The PDK used here is ASAP7 with modified .lib files: the timing, capacitance and power values were changed, while the .lef, .gds and wire RC files are unchanged. All results below are for the modified .lib, and differ from what the original PDK gives.

## config.mk

```make
export PLATFORM = asap7
export DESIGN_NAME = fir_valu_sequencer
export DESIGN_NICKNAME = d
export VERILOG_FILES = /design/src/rtl/fir_valu_sequencer_pkg.sv /design/src/rtl/fir_valu_sequencer.sv
export SDC_FILE = /design/constraint.sdc
export NUM_CORES = 2
export LEC_CHECK = 0
export BUFFER_PORTS_ARGS = -buffer_cell BUFx4_ASAP7_75t_R
export CORE_AREA = 3 3 49.4 49.6
export CORNER = TC
export CTS_CLUSTER_DIAMETER = 10
export CTS_CLUSTER_SIZE = 28
export DETAILED_ROUTE_END_ITERATION = 7
export DIE_AREA = 0 0 52.4 52.6
export GPL_TIMING_DRIVEN = 0
export HOLD_SLACK_MARGIN = 5.0
export PLACE_DENSITY = 0.56
export SLEW_MARGIN = 20
export SYNTH_ARGS = -nofsm -noshare
export SYNTH_HDL_FRONTEND = slang
export SYNTH_SLANG_ARGS = --single-unit
export TC_NLDM_LIB_FILES = /design/modified/asap7sc7p5t_AO_RVT_TT_nldm_211120.lib /design/modified/asap7sc7p5t_INVBUF_RVT_TT_nldm_220122.lib /design/modified/asap7sc7p5t_OA_RVT_TT_nldm_211120.lib /design/modified/asap7sc7p5t_SIMPLE_RVT_TT_nldm_211120.lib /design/modified/asap7sc7p5t_SEQ_RVT_TT_nldm_220123.lib
```

## constraint.sdc

```tcl
# times in ps, capacitances in fF
create_clock -name clk -period 460 [get_ports clk]
set_clock_uncertainty 5 [all_clocks]
set_input_delay 0 -clock clk [delete_from_list [all_inputs] [get_ports clk]]
set_output_delay 0 -clock clk [all_outputs]
set_load 1 [all_outputs]
```

## src/rtl/fir_valu_sequencer_pkg.sv

```systemverilog
// Shared types and constants for the FIR vector-ALU sequencer: state encoding,
// ALU opcodes and default vector geometry.
package fir_valu_sequencer_pkg;

  localparam int unsigned DEF_LANES  = 16;
  localparam int unsigned DEF_LANE_W = 16;
  localparam int unsigned DEF_TAP_W  = 4;

  typedef enum logic [2:0] {
    ST_IDLE      = 3'd0,
    ST_WAIT_COEF = 3'd1,
    ST_MUL       = 3'd2,
    ST_ACC       = 3'd3,
    ST_ROT       = 3'd4,
    ST_DONE      = 3'd5
  } seq_state_e;

  localparam logic [2:0] OP_ADD  = 3'b000;
  localparam logic [2:0] OP_SUB  = 3'b001;
  localparam logic [2:0] OP_VMUL = 3'b011;
  localparam logic [2:0] OP_VROT = 3'b101;

endpackage

```

## src/rtl/fir_valu_sequencer.sv

```systemverilog
// FIR tap sequencer driving an external vector ALU: per coefficient it issues a
// multiply, an accumulate and a window rotation, then holds the result for the consumer.
module fir_valu_sequencer
  import fir_valu_sequencer_pkg::*;
#(
  parameter int unsigned LANES  = DEF_LANES,
  parameter int unsigned LANE_W = DEF_LANE_W,
  parameter int unsigned TAP_W  = DEF_TAP_W
) (
  input  logic                    clk,
  input  logic                    rst,
  input  logic                    start,
  input  logic [TAP_W-1:0]        num_taps,
  input  logic [LANES*LANE_W-1:0] sample_in,
  output logic                    busy,
  input  logic                    coef_valid,
  output logic                    coef_ready,
  input  logic [LANES*LANE_W-1:0] coef_data,
  output logic [LANES*LANE_W-1:0] alu_a,
  output logic [LANES*LANE_W-1:0] alu_b,
  output logic [2:0]              alu_ctrl,
  output logic                    alu_vec_sel,
  input  logic [LANES*LANE_W-1:0] alu_result,
  output logic                    result_valid,
  input  logic                    result_ready,
  output logic [LANES*LANE_W-1:0] result_data
);

  localparam int unsigned VEC_W = LANES * LANE_W;

  seq_state_e       state_r, state_s;
  logic [VEC_W-1:0] window_r, window_s;
  logic [VEC_W-1:0] acc_r, acc_s;
  logic [VEC_W-1:0] prod_r, prod_s;
  logic [VEC_W-1:0] coef_r, coef_s;
  logic [TAP_W-1:0] tap_cnt_r, tap_cnt_s;
  logic [TAP_W-1:0] num_taps_r, num_taps_s;
  logic [TAP_W-1:0] tap_inc_s;

  logic [VEC_W-1:0] alu_a_r, alu_a_s;
  logic [VEC_W-1:0] alu_b_r, alu_b_s;
  logic [2:0]       alu_ctrl_r, alu_ctrl_s;
  logic             alu_vec_sel_r, alu_vec_sel_s;
  logic             busy_r, busy_s;
  logic             coef_ready_r, coef_ready_s;
  logic             result_valid_r, result_valid_s;

  assign tap_inc_s = tap_cnt_r + {{(TAP_W-1){1'b0}}, 1'b1};

  // Next state and datapath register updates
  always_comb begin
    state_s    = state_r;
    window_s   = window_r;
    acc_s      = acc_r;
    prod_s     = prod_r;
    coef_s     = coef_r;
    tap_cnt_s  = tap_cnt_r;
    num_taps_s = num_taps_r;
    case (state_r)
      ST_IDLE: begin
        if (start) begin
          window_s   = sample_in;
          acc_s      = '0;
          tap_cnt_s  = '0;
          num_taps_s = num_taps;
          if (num_taps == {TAP_W{1'b0}}) begin
            state_s = ST_DONE;
          end else begin
            state_s = ST_WAIT_COEF;
          end
        end else begin
          state_s = ST_IDLE;
        end
      end
      ST_WAIT_COEF: begin
        if (coef_valid) begin
          coef_s  = coef_data;
          state_s = ST_MUL;
        end else begin
          state_s = ST_WAIT_COEF;
        end
      end
      ST_MUL: begin
        prod_s  = alu_result;
        state_s = ST_ACC;
      end
      ST_ACC: begin
        acc_s   = alu_result;
        state_s = ST_ROT;
      end
      ST_ROT: begin
        window_s  = alu_result;
        tap_cnt_s = tap_inc_s;
        if (tap_inc_s == num_taps_r) begin
          state_s = ST_DONE;
        end else begin
          state_s = ST_WAIT_COEF;
        end
      end
      ST_DONE: begin
        if (result_ready) begin
          state_s = ST_IDLE;
        end else begin
          state_s = ST_DONE;
        end
      end
      default: begin
        state_s = ST_IDLE;
      end
    endcase
  end

  // Outputs decoded from the upcoming state so they can be registered yet line up with it
  always_comb begin
    alu_a_s       = '0;
    alu_b_s       = '0;
    alu_ctrl_s    = OP_ADD;
    alu_vec_sel_s = 1'b0;
    case (state_s)
      ST_MUL: begin
        alu_a_s       = window_s;
        alu_b_s       = coef_s;
        alu_ctrl_s    = OP_VMUL;
        alu_vec_sel_s = 1'b1;
      end
      ST_ACC: begin
        alu_a_s       = acc_s;
        alu_b_s       = prod_s;
        alu_ctrl_s    = OP_ADD;
        alu_vec_sel_s = 1'b1;
      end
      ST_ROT: begin
        alu_a_s       = window_s;
        alu_b_s       = '0;
        alu_ctrl_s    = OP_VROT;
        alu_vec_sel_s = 1'b1;
      end
      default: begin
        alu_a_s       = '0;
        alu_b_s       = '0;
        alu_ctrl_s    = OP_ADD;
        alu_vec_sel_s = 1'b0;
      end
    endcase
    busy_s         = (state_s != ST_IDLE);
    coef_ready_s   = (state_s == ST_WAIT_COEF);
    result_valid_s = (state_s == ST_DONE);
  end

  // State, datapath and output registers
  always_ff @(posedge clk) begin
    if (rst) begin
      state_r        <= ST_IDLE;
      window_r       <= '0;
      acc_r          <= '0;
      prod_r         <= '0;
      coef_r         <= '0;
      tap_cnt_r      <= '0;
      num_taps_r     <= '0;
      alu_a_r        <= '0;
      alu_b_r        <= '0;
      alu_ctrl_r     <= OP_ADD;
      alu_vec_sel_r  <= 1'b0;
      busy_r         <= 1'b0;
      coef_ready_r   <= 1'b0;
      result_valid_r <= 1'b0;
    end else begin
      state_r        <= state_s;
      window_r       <= window_s;
      acc_r          <= acc_s;
      prod_r         <= prod_s;
      coef_r         <= coef_s;
      tap_cnt_r      <= tap_cnt_s;
      num_taps_r     <= num_taps_s;
      alu_a_r        <= alu_a_s;
      alu_b_r        <= alu_b_s;
      alu_ctrl_r     <= alu_ctrl_s;
      alu_vec_sel_r  <= alu_vec_sel_s;
      busy_r         <= busy_s;
      coef_ready_r   <= coef_ready_s;
      result_valid_r <= result_valid_s;
    end
  end

  assign busy         = busy_r;
  assign coef_ready   = coef_ready_r;
  assign alu_a        = alu_a_r;
  assign alu_b        = alu_b_r;
  assign alu_ctrl     = alu_ctrl_r;
  assign alu_vec_sel  = alu_vec_sel_r;
  assign result_valid = result_valid_r;
  // The accumulator only moves in ACC, so it is stable for the whole DONE hold
  assign result_data  = acc_r;

endmodule
```

## asap7_excerpts/config.mk

```make
# From asap7/config.mk (excerpt)
# The design's config.mk overrides what is set with ?=.
export DONT_USE_CELLS          = *x1p*_ASAP7* *xp*_ASAP7*
export DONT_USE_CELLS          += SDF* ICG*
export MIN_ROUTING_LAYER       ?= M2
export MIN_CLK_ROUTING_LAYER   ?= M4
export MAX_ROUTING_LAYER       ?= M7
```

## asap7_excerpts/tech.lef

```lef
# From asap7/lef/asap7_tech_1x_201209.lef (excerpt)
LAYER M1
  TYPE ROUTING ;
  DIRECTION VERTICAL ;
  PITCH 0.036 ;
  WIDTH 0.018 ;
END M1
LAYER M2
  TYPE ROUTING ;
  DIRECTION HORIZONTAL ;
  WIDTH 0.018 ;
  PITCH 0.045 0.036 ;
END M2
LAYER M3
  TYPE ROUTING ;
  DIRECTION VERTICAL ;
  PITCH 0.036 ;
  WIDTH 0.018 ;
END M3
LAYER M4
  TYPE ROUTING ;
  DIRECTION HORIZONTAL ;
  PITCH 0.048 ;
  WIDTH 0.024 ;
END M4
LAYER M5
  TYPE ROUTING ;
  DIRECTION VERTICAL ;
  PITCH 0.048 ;
  WIDTH 0.024 ;
END M5
LAYER M6
  TYPE ROUTING ;
  DIRECTION HORIZONTAL ;
  PITCH 0.064 ;
  WIDTH 0.032 ;
END M6
LAYER M7
  TYPE ROUTING ;
  DIRECTION VERTICAL ;
  PITCH 0.064 ;
  WIDTH 0.032 ;
  TYPE ROUTING ;
  DIRECTION VERTICAL ;
END M7
# From asap7/lef/asap7sc7p5t_28_R_1x_220121a.lef (excerpt)
SITE asap7sc7p5t
  CLASS CORE ;
  SIZE 0.054 BY 0.270 ;
END asap7sc7p5t
```

## asap7_excerpts/setRC.tcl

```tcl
# From asap7/setRC.tcl (excerpt)
# kohm/um and fF/um, for estimates until the routed wires are extracted.
set_layer_rc -layer M2 -resistance 4.62311E-02 -capacitance 1.84542E-01
set_layer_rc -layer M3 -resistance 3.63251E-02 -capacitance 1.53955E-01
set_layer_rc -layer M4 -resistance 2.03083E-02 -capacitance 1.89434E-01
set_layer_rc -layer M5 -resistance 1.93005E-02 -capacitance 1.71593E-01
set_layer_rc -layer M6 -resistance 1.18619E-02 -capacitance 1.76146E-01
set_layer_rc -layer M7 -resistance 1.25311E-02 -capacitance 1.47030E-01
set_wire_rc -signal -resistance 3.23151E-02 -capacitance 1.73323E-01
set_wire_rc -clock -resistance 5.13971E-02 -capacitance 1.44549E-01
```

## asap7_excerpts/modified/cells.lib

```liberty
/* Modified .lib (not the original ASAP7 values) */
/* An excerpt, not the whole library; the values are the modified ones that the flow read. Cells:
   for some kinds of gate, the type with the most total area after synthesis. It also covers part of
   the worst setup path after synthesis. Some of that path's arcs have their delay table, with only
   the index points near the path's slews and loads. Of an arc's conditions, only those that set its
   delay on the path are kept. Further tables are examples, with their first few index points only.
   All files have the units and conditions of the first. Other cells, attributes and tables are
   omitted. */
/* /design/modified/asap7sc7p5t_AO_RVT_TT_nldm_211120.lib (modified) */
library (asap7sc7p5t_AO_RVT_TT_nldm_211120) {
  delay_model : table_lookup;
  capacitive_load_unit (1,ff);
  leakage_power_unit : "1pW";
  time_unit : "1ps";
  voltage_unit : "1V";
  nom_voltage : 0.7;
  lu_table_template (delay_template_7x7_x1) {
    variable_1 : input_net_transition;
    variable_2 : total_output_net_capacitance;
  }
  power_lut_template (power_template_7x7_x1) {
    variable_1 : input_transition_time;
    variable_2 : total_output_net_capacitance;
  }
  cell (AO32x1_ASAP7_75t_R) {
    area : 0.11664;
    leakage_power () {
      value : 136.79;
    }
    pin (Y) {
      direction : output;
      function : "(A1 * A2 * A3) + (B1 * B2)";
      max_capacitance : 46.08;
      timing () {
        related_pin : "A1";
        timing_sense : positive_unate;
        timing_type : combinational;
        cell_rise (delay_template_7x7_x1) {
          index_1 ("5, 10");
          index_2 ("0.72, 1.44, 2.88");
          values ( \
            "15.8675, 18.4992, 23.1101", \
            "16.7948, 19.465, 24.0742" \
          );
        }
      }
      internal_power () {
        related_pin : "B2";
        when : "(!A1 * !A2 * !A3 * B1)";
        rise_power (power_template_7x7_x1) {
          index_1 ("5, 10");
          index_2 ("0.72, 1.44, 2.88");
          values ( \
            "0.132526, 0.137332, 0.142284", \
            "0.12927, 0.134021, 0.139098" \
          );
        }
      }
    }
    pin (A1) {
      direction : input;
      capacitance : 0.633023;
    }
    pin (A2) {
      direction : input;
      capacitance : 0.525259;
    }
    pin (A3) {
      direction : input;
      capacitance : 0.586312;
    }
    pin (B1) {
      direction : input;
      capacitance : 0.558244;
    }
    pin (B2) {
      direction : input;
      capacitance : 0.505428;
    }
  }
}
/* /design/modified/asap7sc7p5t_INVBUF_RVT_TT_nldm_220122.lib (modified) */
library (asap7sc7p5t_INVBUF_RVT_TT_nldm_211120) {
  lu_table_template (delay_template_7x7_x1) {
    variable_1 : input_net_transition;
    variable_2 : total_output_net_capacitance;
  }
  cell (BUFx12f_ASAP7_75t_R) {
    area : 0.26244;
    pin (Y) {
      direction : output;
      function : "A";
      max_capacitance : 368.64;
      timing () {
        related_pin : "A";
        timing_sense : positive_unate;
        timing_type : combinational;
        cell_rise (delay_template_7x7_x1) {
          index_1 ("10, 20, 40");
          index_2 ("11.52, 23.04, 46.08");
          values ( \
            "16.224, 19.9603, 26.9015", \
            "18.8971, 22.636, 29.5568", \
            "22.993, 26.8075, 33.7568" \
          );
        }
      }
    }
    pin (A) {
      direction : input;
      capacitance : 3.53775;
    }
  }
  cell (BUFx16f_ASAP7_75t_R) {
    area : 0.32076;
    pin (Y) {
      direction : output;
      function : "A";
      max_capacitance : 737.28;
      timing () {
        related_pin : "A";
        timing_sense : positive_unate;
        timing_type : combinational;
        cell_rise (delay_template_7x7_x1) {
          index_1 ("10, 20");
          index_2 ("23.04, 46.08, 92.16");
          values ( \
            "20.4379, 26.1482, 36.652", \
            "23.3457, 28.9445, 39.5476" \
          );
        }
      }
    }
    pin (A) {
      direction : input;
      capacitance : 3.53622;
    }
  }
  cell (BUFx2_ASAP7_75t_R) {
    area : 0.0729;
    leakage_power () {
      value : 233.288;
    }
    pin (Y) {
      direction : output;
      function : "A";
      max_capacitance : 92.16;
    }
    pin (A) {
      direction : input;
      capacitance : 0.806761;
    }
  }
  cell (INVx1_ASAP7_75t_R) {
    area : 0.04374;
    leakage_power () {
      value : 53.2052;
    }
    pin (Y) {
      direction : output;
      function : "!A";
      max_capacitance : 46.08;
      timing () {
        related_pin : "A";
        timing_sense : negative_unate;
        timing_type : combinational;
        cell_rise (delay_template_7x7_x1) {
          index_1 ("5, 10");
          index_2 ("0.72, 1.44, 2.88");
          values ( \
            "4.42058, 6.2984, 9.96832", \
            "5.56759, 7.43418, 11.0803" \
          );
        }
      }
    }
    pin (A) {
      direction : input;
      capacitance : 0.613729;
    }
  }
}
/* /design/modified/asap7sc7p5t_OA_RVT_TT_nldm_211120.lib (modified) */
library (asap7sc7p5t_OA_RVT_TT_nldm_211120) {
  lu_table_template (delay_template_7x7_x1) {
    variable_1 : input_net_transition;
    variable_2 : total_output_net_capacitance;
  }
  cell (OAI22x1_ASAP7_75t_R) {
    area : 0.1458;
    leakage_power () {
      value : 263.916;
    }
    pin (Y) {
      direction : output;
      function : "(!A1 * !A2) + (!B1 * !B2)";
      max_capacitance : 46.08;
      timing () {
        related_pin : "B2";
        timing_sense : negative_unate;
        timing_type : combinational;
        when : "(A1 * A2 * !B1)";
        cell_rise (delay_template_7x7_x1) {
          index_1 ("10, 20");
          index_2 ("0.72, 1.44, 2.88");
          values ( \
            "11.1782, 13.5424, 18.2017", \
            "13.8664, 16.2481, 20.8618" \
          );
        }
      }
    }
    pin (A1) {
      direction : input;
      capacitance : 1.33784;
    }
    pin (A2) {
      direction : input;
      capacitance : 1.51025;
    }
    pin (B1) {
      direction : input;
      capacitance : 1.22343;
    }
    pin (B2) {
      direction : input;
      capacitance : 1.40224;
    }
  }
}
/* /design/modified/asap7sc7p5t_SIMPLE_RVT_TT_nldm_211120.lib (modified) */
library (asap7sc7p5t_SIMPLE_RVT_TT_nldm_211120) {
  lu_table_template (delay_template_7x7_x1) {
    variable_1 : input_net_transition;
    variable_2 : total_output_net_capacitance;
  }
  power_lut_template (power_template_7x7_x1) {
    variable_1 : input_transition_time;
    variable_2 : total_output_net_capacitance;
  }
  cell (AND2x2_ASAP7_75t_R) {
    area : 0.08748;
    leakage_power () {
      value : 164.765;
    }
    pin (Y) {
      direction : output;
      function : "(A * B)";
      max_capacitance : 92.16;
      internal_power () {
        related_pin : "B";
        rise_power (power_template_7x7_x1) {
          index_1 ("5, 10");
          index_2 ("1.44, 2.88");
          values ( \
            "0.147081, 0.15374", \
            "0.144241, 0.150826" \
          );
        }
      }
    }
    pin (A) {
      direction : input;
      capacitance : 0.662157;
    }
    pin (B) {
      direction : input;
      capacitance : 0.721061;
    }
  }
  cell (AND2x4_ASAP7_75t_R) {
    area : 0.1458;
    pin (Y) {
      direction : output;
      function : "(A * B)";
      max_capacitance : 184.32;
      timing () {
        related_pin : "B";
        timing_sense : positive_unate;
        timing_type : combinational;
        cell_rise (delay_template_7x7_x1) {
          index_1 ("20, 40");
          index_2 ("2.88, 5.76");
          values ( \
            "15.8964, 18.3248", \
            "19.2254, 21.7145" \
          );
        }
      }
    }
    pin (A) {
      direction : input;
      capacitance : 1.40126;
    }
    pin (B) {
      direction : input;
      capacitance : 1.35139;
    }
  }
  cell (AND4x1_ASAP7_75t_R) {
    area : 0.10206;
    pin (Y) {
      direction : output;
      function : "(A * B * C * D)";
      max_capacitance : 46.08;
      timing () {
        related_pin : "C";
        timing_sense : positive_unate;
        timing_type : combinational;
        cell_rise (delay_template_7x7_x1) {
          index_1 ("20, 40, 80");
          index_2 ("1.44, 2.88, 5.76");
          values ( \
            "24.5613, 29.3039, 37.6548", \
            "26.8603, 31.6272, 40.0094", \
            "30.4076, 35.2987, 43.8504" \
          );
        }
      }
    }
    pin (A) {
      direction : input;
      capacitance : 0.814629;
    }
    pin (B) {
      direction : input;
      capacitance : 0.756954;
    }
    pin (C) {
      direction : input;
      capacitance : 0.752546;
    }
    pin (D) {
      direction : input;
      capacitance : 0.777857;
    }
  }
  cell (NAND2x1_ASAP7_75t_R) {
    area : 0.08748;
    leakage_power () {
      value : 176.085;
    }
    pin (Y) {
      direction : output;
      function : "(!A) + (!B)";
      max_capacitance : 46.08;
      timing () {
        related_pin : "B";
        timing_sense : negative_unate;
        timing_type : combinational;
        cell_fall (delay_template_7x7_x1) {
          index_1 ("10, 20");
          index_2 ("0.72, 1.44");
          values ( \
            "4.07186, 5.13725", \
            "5.1079, 6.5544" \
          );
        }
      }
    }
    pin (A) {
      direction : input;
      capacitance : 1.35655;
    }
    pin (B) {
      direction : input;
      capacitance : 1.35675;
    }
  }
  cell (NOR2x1_ASAP7_75t_R) {
    area : 0.08748;
    leakage_power () {
      value : 107.502;
    }
    pin (Y) {
      direction : output;
      function : "(!A * !B)";
      max_capacitance : 46.08;
      timing () {
        related_pin : "A";
        timing_sense : negative_unate;
        timing_type : combinational;
        cell_rise (delay_template_7x7_x1) {
          index_1 ("5, 10, 20");
          index_2 ("0.72, 1.44, 2.88");
          values ( \
            "7.21701, 9.39869, 13.6966", \
            "8.38622, 10.5851, 14.9054", \
            "10.2426, 12.6894, 17.0329" \
          );
        }
      }
    }
    pin (A) {
      direction : input;
      capacitance : 1.44196;
    }
    pin (B) {
      direction : input;
      capacitance : 1.46474;
    }
  }
  cell (OR3x1_ASAP7_75t_R) {
    area : 0.08748;
    leakage_power () {
      value : 101.75;
    }
    pin (Y) {
      direction : output;
      function : "(A) + (B) + (C)";
      max_capacitance : 46.08;
      timing () {
        related_pin : "A";
        timing_sense : positive_unate;
        timing_type : combinational;
        cell_rise (delay_template_7x7_x1) {
          index_1 ("5, 10, 20");
          index_2 ("0.72, 1.44");
          values ( \
            "10.1116, 12.4374", \
            "11.3851, 13.7065", \
            "13.5701, 15.8971" \
          );
        }
      }
    }
    pin (A) {
      direction : input;
      capacitance : 0.751216;
    }
    pin (B) {
      direction : input;
      capacitance : 0.702389;
    }
    pin (C) {
      direction : input;
      capacitance : 0.702752;
    }
  }
  cell (XNOR2x2_ASAP7_75t_R) {
    area : 0.16038;
    leakage_power () {
      value : 295.671;
    }
    pin (Y) {
      direction : output;
      function : "(A * B) + (!A * !B)";
      max_capacitance : 92.16;
      timing () {
        related_pin : "A";
        timing_sense : positive_unate;
        timing_type : combinational;
        when : "B";
        cell_rise (delay_template_7x7_x1) {
          index_1 ("5, 10, 20");
          index_2 ("1.44, 2.88");
          values ( \
            "20.78, 24.287", \
            "21.8756, 25.3821", \
            "24.009, 27.5038" \
          );
        }
      }
    }
    pin (A) {
      direction : input;
      capacitance : 0.972655;
    }
    pin (B) {
      direction : input;
      capacitance : 0.940348;
    }
  }
}
/* /design/modified/asap7sc7p5t_SEQ_RVT_TT_nldm_220123.lib (modified) */
library (asap7sc7p5t_SEQ_RVT_TT_nldm_220123) {
  lu_table_template (delay_template_7x7) {
    variable_1 : input_net_transition;
    variable_2 : total_output_net_capacitance;
  }
  power_lut_template (passive_power_template_7x1) {
    variable_1 : input_transition_time;
  }
  cell (DFFHQNx1_ASAP7_75t_R) {
    area : 0.2916;
    leakage_power () {
      value : 312.442;
    }
    pin (QN) {
      direction : output;
      function : "IQN";
      max_capacitance : 46.08;
      timing () {
        related_pin : "CLK";
        timing_sense : non_unate;
        timing_type : rising_edge;
        cell_rise (delay_template_7x7) {
          index_1 ("5, 10, 20");
          index_2 ("5.76, 11.52");
          values ( \
            "64.9722, 86.0071", \
            "66.5129, 87.5479", \
            "69.4142, 90.4489" \
          );
        }
      }
    }
    pin (CLK) {
      direction : input;
      capacitance : 0.560188;
      internal_power () {
        when : "(!D * !QN)";
        fall_power (passive_power_template_7x1) {
          index_1 ("5, 10, 20");
          values ( \
            "0.625482, 0.621741, 0.615312" \
          );
        }
      }
    }
    pin (D) {
      direction : input;
      capacitance : 0.65941;
    }
    ff (IQN,IQNN) {
      clocked_on : "CLK";
      next_state : "!D";
    }
  }
}
```

Results with the modified .lib:
Use of the excerpt's cells after synthesis
Cells by type
  DFFHQNx1: number 1042, area of all instances 303.847 µm²
  AND2x2: number 762, area of all instances 66.660 µm²
  AO32x1: number 512, area of all instances 59.720 µm²
  INVx1: number 1041, area of all instances 45.533 µm²
  OAI22x1: number 256, area of all instances 37.325 µm²
  BUFx2: number 350, area of all instances 25.515 µm²
  NOR2x1: number 264, area of all instances 23.095 µm²
  OR3x1: number 264, area of all instances 23.095 µm²
  NAND2x1: number 262, area of all instances 22.920 µm²
  BUFx12f: number 21, area of all instances 5.511 µm²
  AND2x4: number 10, area of all instances 1.458 µm²
  BUFx16f: number 2, area of all instances 0.642 µm²
  XNOR2x2: number 4, area of all instances 0.642 µm²
  AND4x1: number 2, area of all instances 0.204 µm²
  other types (16): number 376, area of all instances 42.369 µm²
  all cells: number 5168, area of all instances 658.535 µm²

Worst setup path after synthesis, arc by arc
Ideal clock, no wire load.
Start of the path
  path type: flip-flop to flip-flop
  clock arrival at the launching flip-flop: 0.0 ps
Arc by arc
  DFFHQNx1: timing arc CLK->QN, edges rise->rise, input transition 0.0 ps, output load 8.49 fF, arc delay 73.4 ps
  AND4x1: timing arc C->Y, edges rise->rise, input transition 74.2 ps, output load 1.81 fF, arc delay 31.2 ps
  BUFx6f: timing arc A->Y, edges rise->rise, input transition 17.1 ps, output load 11.56 fF, arc delay 21.1 ps
  BUFx16f: timing arc A->Y, edges rise->rise, input transition 17.6 ps, output load 35.38 fF, arc delay 25.7 ps
  BUFx12f: timing arc A->Y, edges rise->rise, input transition 23.7 ps, output load 13.55 fF, arc delay 20.3 ps
  NAND2x1: timing arc B->Y, edges rise->fall, input transition 13.2 ps, output load 0.49 fF, arc delay 4.0 ps
  OA211x2: timing arc C->Y, edges fall->fall, input transition 4.2 ps, output load 2.84 fF, arc delay 33.4 ps
  OAI22x1: timing arc B2->Y, edges fall->rise, input transition 16.7 ps, output load 1.35 fF, arc delay 15.1 ps
  AND2x4: timing arc B->Y, edges rise->rise, input transition 23.2 ps, output load 0.66 fF, arc delay 14.6 ps
End of the path
  arrival: 238.7 ps
  data required time: 444.9 ps
  slack: 206.2 ps

Results with the modified .lib:
==> results.tsv <==
metric	value	unit
gp_congestion	0.644	
place_area	829	sq um
hold_violations	534	
synth-adder-area-share	0	%
maxSlewViolCount	0	
cts_sinks	1042	
achievable-frequency	2600	MHz
yosysUniqueCellTypes	30	
synthFlopType	DFFHQNx1	
ir_drop	0.00520	V
vias	74800	
clkLatencyLatePin	99	ps
ant_nets	0	
worstSetupPathType	reg -> reg	
drive_gt1_share	63.5	%
die_w	52.4	microns
clkTransAtPathRegs	17	ps
ctsRootBufferMaster	BUFx16f	
yosys.area_share.simple	21.1	%
grtUsageTotal	14.8	%
grt-ovfl-total	0	
syn_area	659	sq um
synth-async-reset-ratio	0	%
dieArea	0.00276	sq mm
initial_core_util	30.8	%
fin_hold_ws	-55.8	ps
synth-seq-cells	1042	
drv_cap	0	
avgSynthCellArea	0.127	sq um
violations	hold timing	
hpwl	29.0	mm
port_buffers	1550	
cts_tree	built	
synth_compound_area_share	19.6	%
arrival	457	ps
status	finished with violations	
rows	171	
layout_commonest_cell	BUFx2	
syn-instance-count	5168	
yosysSeqAreaShare	46.1	%
finalSetupViolations	0	
avgViaCountPerCell	7.16	
multi_input_area	269	sq um
start_kind	flop	
end_kind	flop	
total_power	7.44	mW
synth_nets	5945	
cp.required	532	ps
tns	0	ps
cts_resized	0	
drc_errors	0	
yosysWarnings	1	
hp-class	in -> reg	
wl_per_cell	3.55	microns
place_inst	7146	
areaGrowthSynthToFinish	67.3	%
wl	37.1	mm
final.min_clock_period	385	ps
timing.final.crit_share	83.6	%
mostFrequentLayoutCells	BUFx2, BUFx4, DFFHQNx1, INVx1, AND2x2	
design_area	0.00110	sq mm
p_per_area	6750	mW/mm^2
die_h	52.6	microns
rsz0062_at_grt	false	
numCtsBuffers	60	
drt_iter0_markers	1784	
first_global_vias	57500	
synth_xor_area_share	0.146	%
dr.pass1.iters	7	
cts_max_level	2	
leakage	1820	nW
io_pins	1552	
worstMarginPinSlew	164	ps
num_antenna_cells	0	
stdcell_count	10500	
synth_comb_area_leader	simple AND/OR/NAND/NOR gates	
core	0.00214	sq mm
clock_tree.buffer_depth	3	
max_slew_margin	48.8	%
nets	10800	
grt_max_degree	29	
ff_latch_area	304	sq um
grt_pass1_wl	46.3	mm
fillers	10900	
crit_fanout	10	
[cells by family after synthesis]
logic type             after synthesis
buffers and inverters             1499
flip-flops                        1042
AO/OA/AOI/OAI                     1044
XOR/XNOR                             6
AND/OR/NAND/NOR                   1577
[timing repair]
action / in CTS / in global routing
hold buffers: 1454 / 1743
hold endpoints to repair: 1042 / 1039
setup buffers: 0 / 0
[state kept, by name, indices dropped and copies added, names as in the netlist]
name	count
state_r	3
tap_cnt_r	4
window_r	256
alu_a	256
alu_vec_sel	1
alu_b	256
result_data	256
alu_ctrl	3
busy	1
result_valid	1
num_taps_r	4
coef_ready	1
[per-stage QoR]
step | util, % | hold WS, ps | setup WS (ps)
2_1_floorplan | - | 9.25 | 206
3_3_place_gp | 38.8 | 29.2 | 121
3_5_place_dp | 38.8 | 29.2 | 124
4_1_cts | 45.6 | -84.7 | 108
5_1_grt | 51.5 | -60.3 | 50.7
6_report | 51.5 | -55.8 | 75.3
[worst max-delay path, cell delays in order (launching register included)]
cell      delay (ps)
DFFHQNx1          82
AND4x1            32
BUFx6f            22
BUFx16f           21
BUFx12f           37
NAND2x1            7
BUFx2             17
OA211x2           30
BUFx2             20
OAI22x1           14
AND2x2            17
[power breakdown]
| group | internal (mW) | leakage, nW | switching (mW) |
|---|---|---|---|
| Sequential | 3.10 | 313 | 0.0377 |
| Clock | 1.07 | 85.0 | 1.42 |
| Combinational | 0.750 | 1420 | 1.07 |
[layer usage]
metal	track usage, %	vias to the layer above	routed length [microns]
M5	6.80	24	2740
M1	-	26500	-
M4	11.4	1363	7310
M3	25.2	7453	15300
M2	30.2	39400	11700
M7	0	-	2
M6	0.0378	10	35
[synthesized netlist by cell type (all sizes together) (5+ instances only)]
cell | count | area share (%)
OR4 | 5 | 0.077
AO32 | 512 | 9.1
OA211 | 262 | 4.6
DFFHQN | 1042 | 46
NAND2 | 263 | 3.5
OA21 | 5 | 0.077
OAI22 | 256 | 5.7
INV | 1041 | 6.9
OR3 | 264 | 3.5
AND2 | 772 | 10
BUF | 458 | 6.1
NOR2 | 265 | 3.5
[area by class of cell]
type | instances | share of cell area [%]
timing repair buffer | 4747 | 35.5
sequential | 1042 | 27.6
multi-input combinational | 2627 | 24.4
inverter | 1041 | 4.13
buffer | 458 | 3.65
clock buffer | 61 | 2.37
clock inverter | 49 | 1.22
tap | 428 | 1.13
[final timing paths]
kind	cells past startpoint	from	to	slack [ps]
hold reg to reg	2	result_data[11]	alu_a[11]	40
setup / recovery	10	state_r[1]	alu_a[161]	75
setup reg to reg	10	state_r[1]	alu_a[161]	75
hold / removal	4	sample_in[115]	window_r[115]	-56
Note: power is estimated with default switching activity, not from simulation.
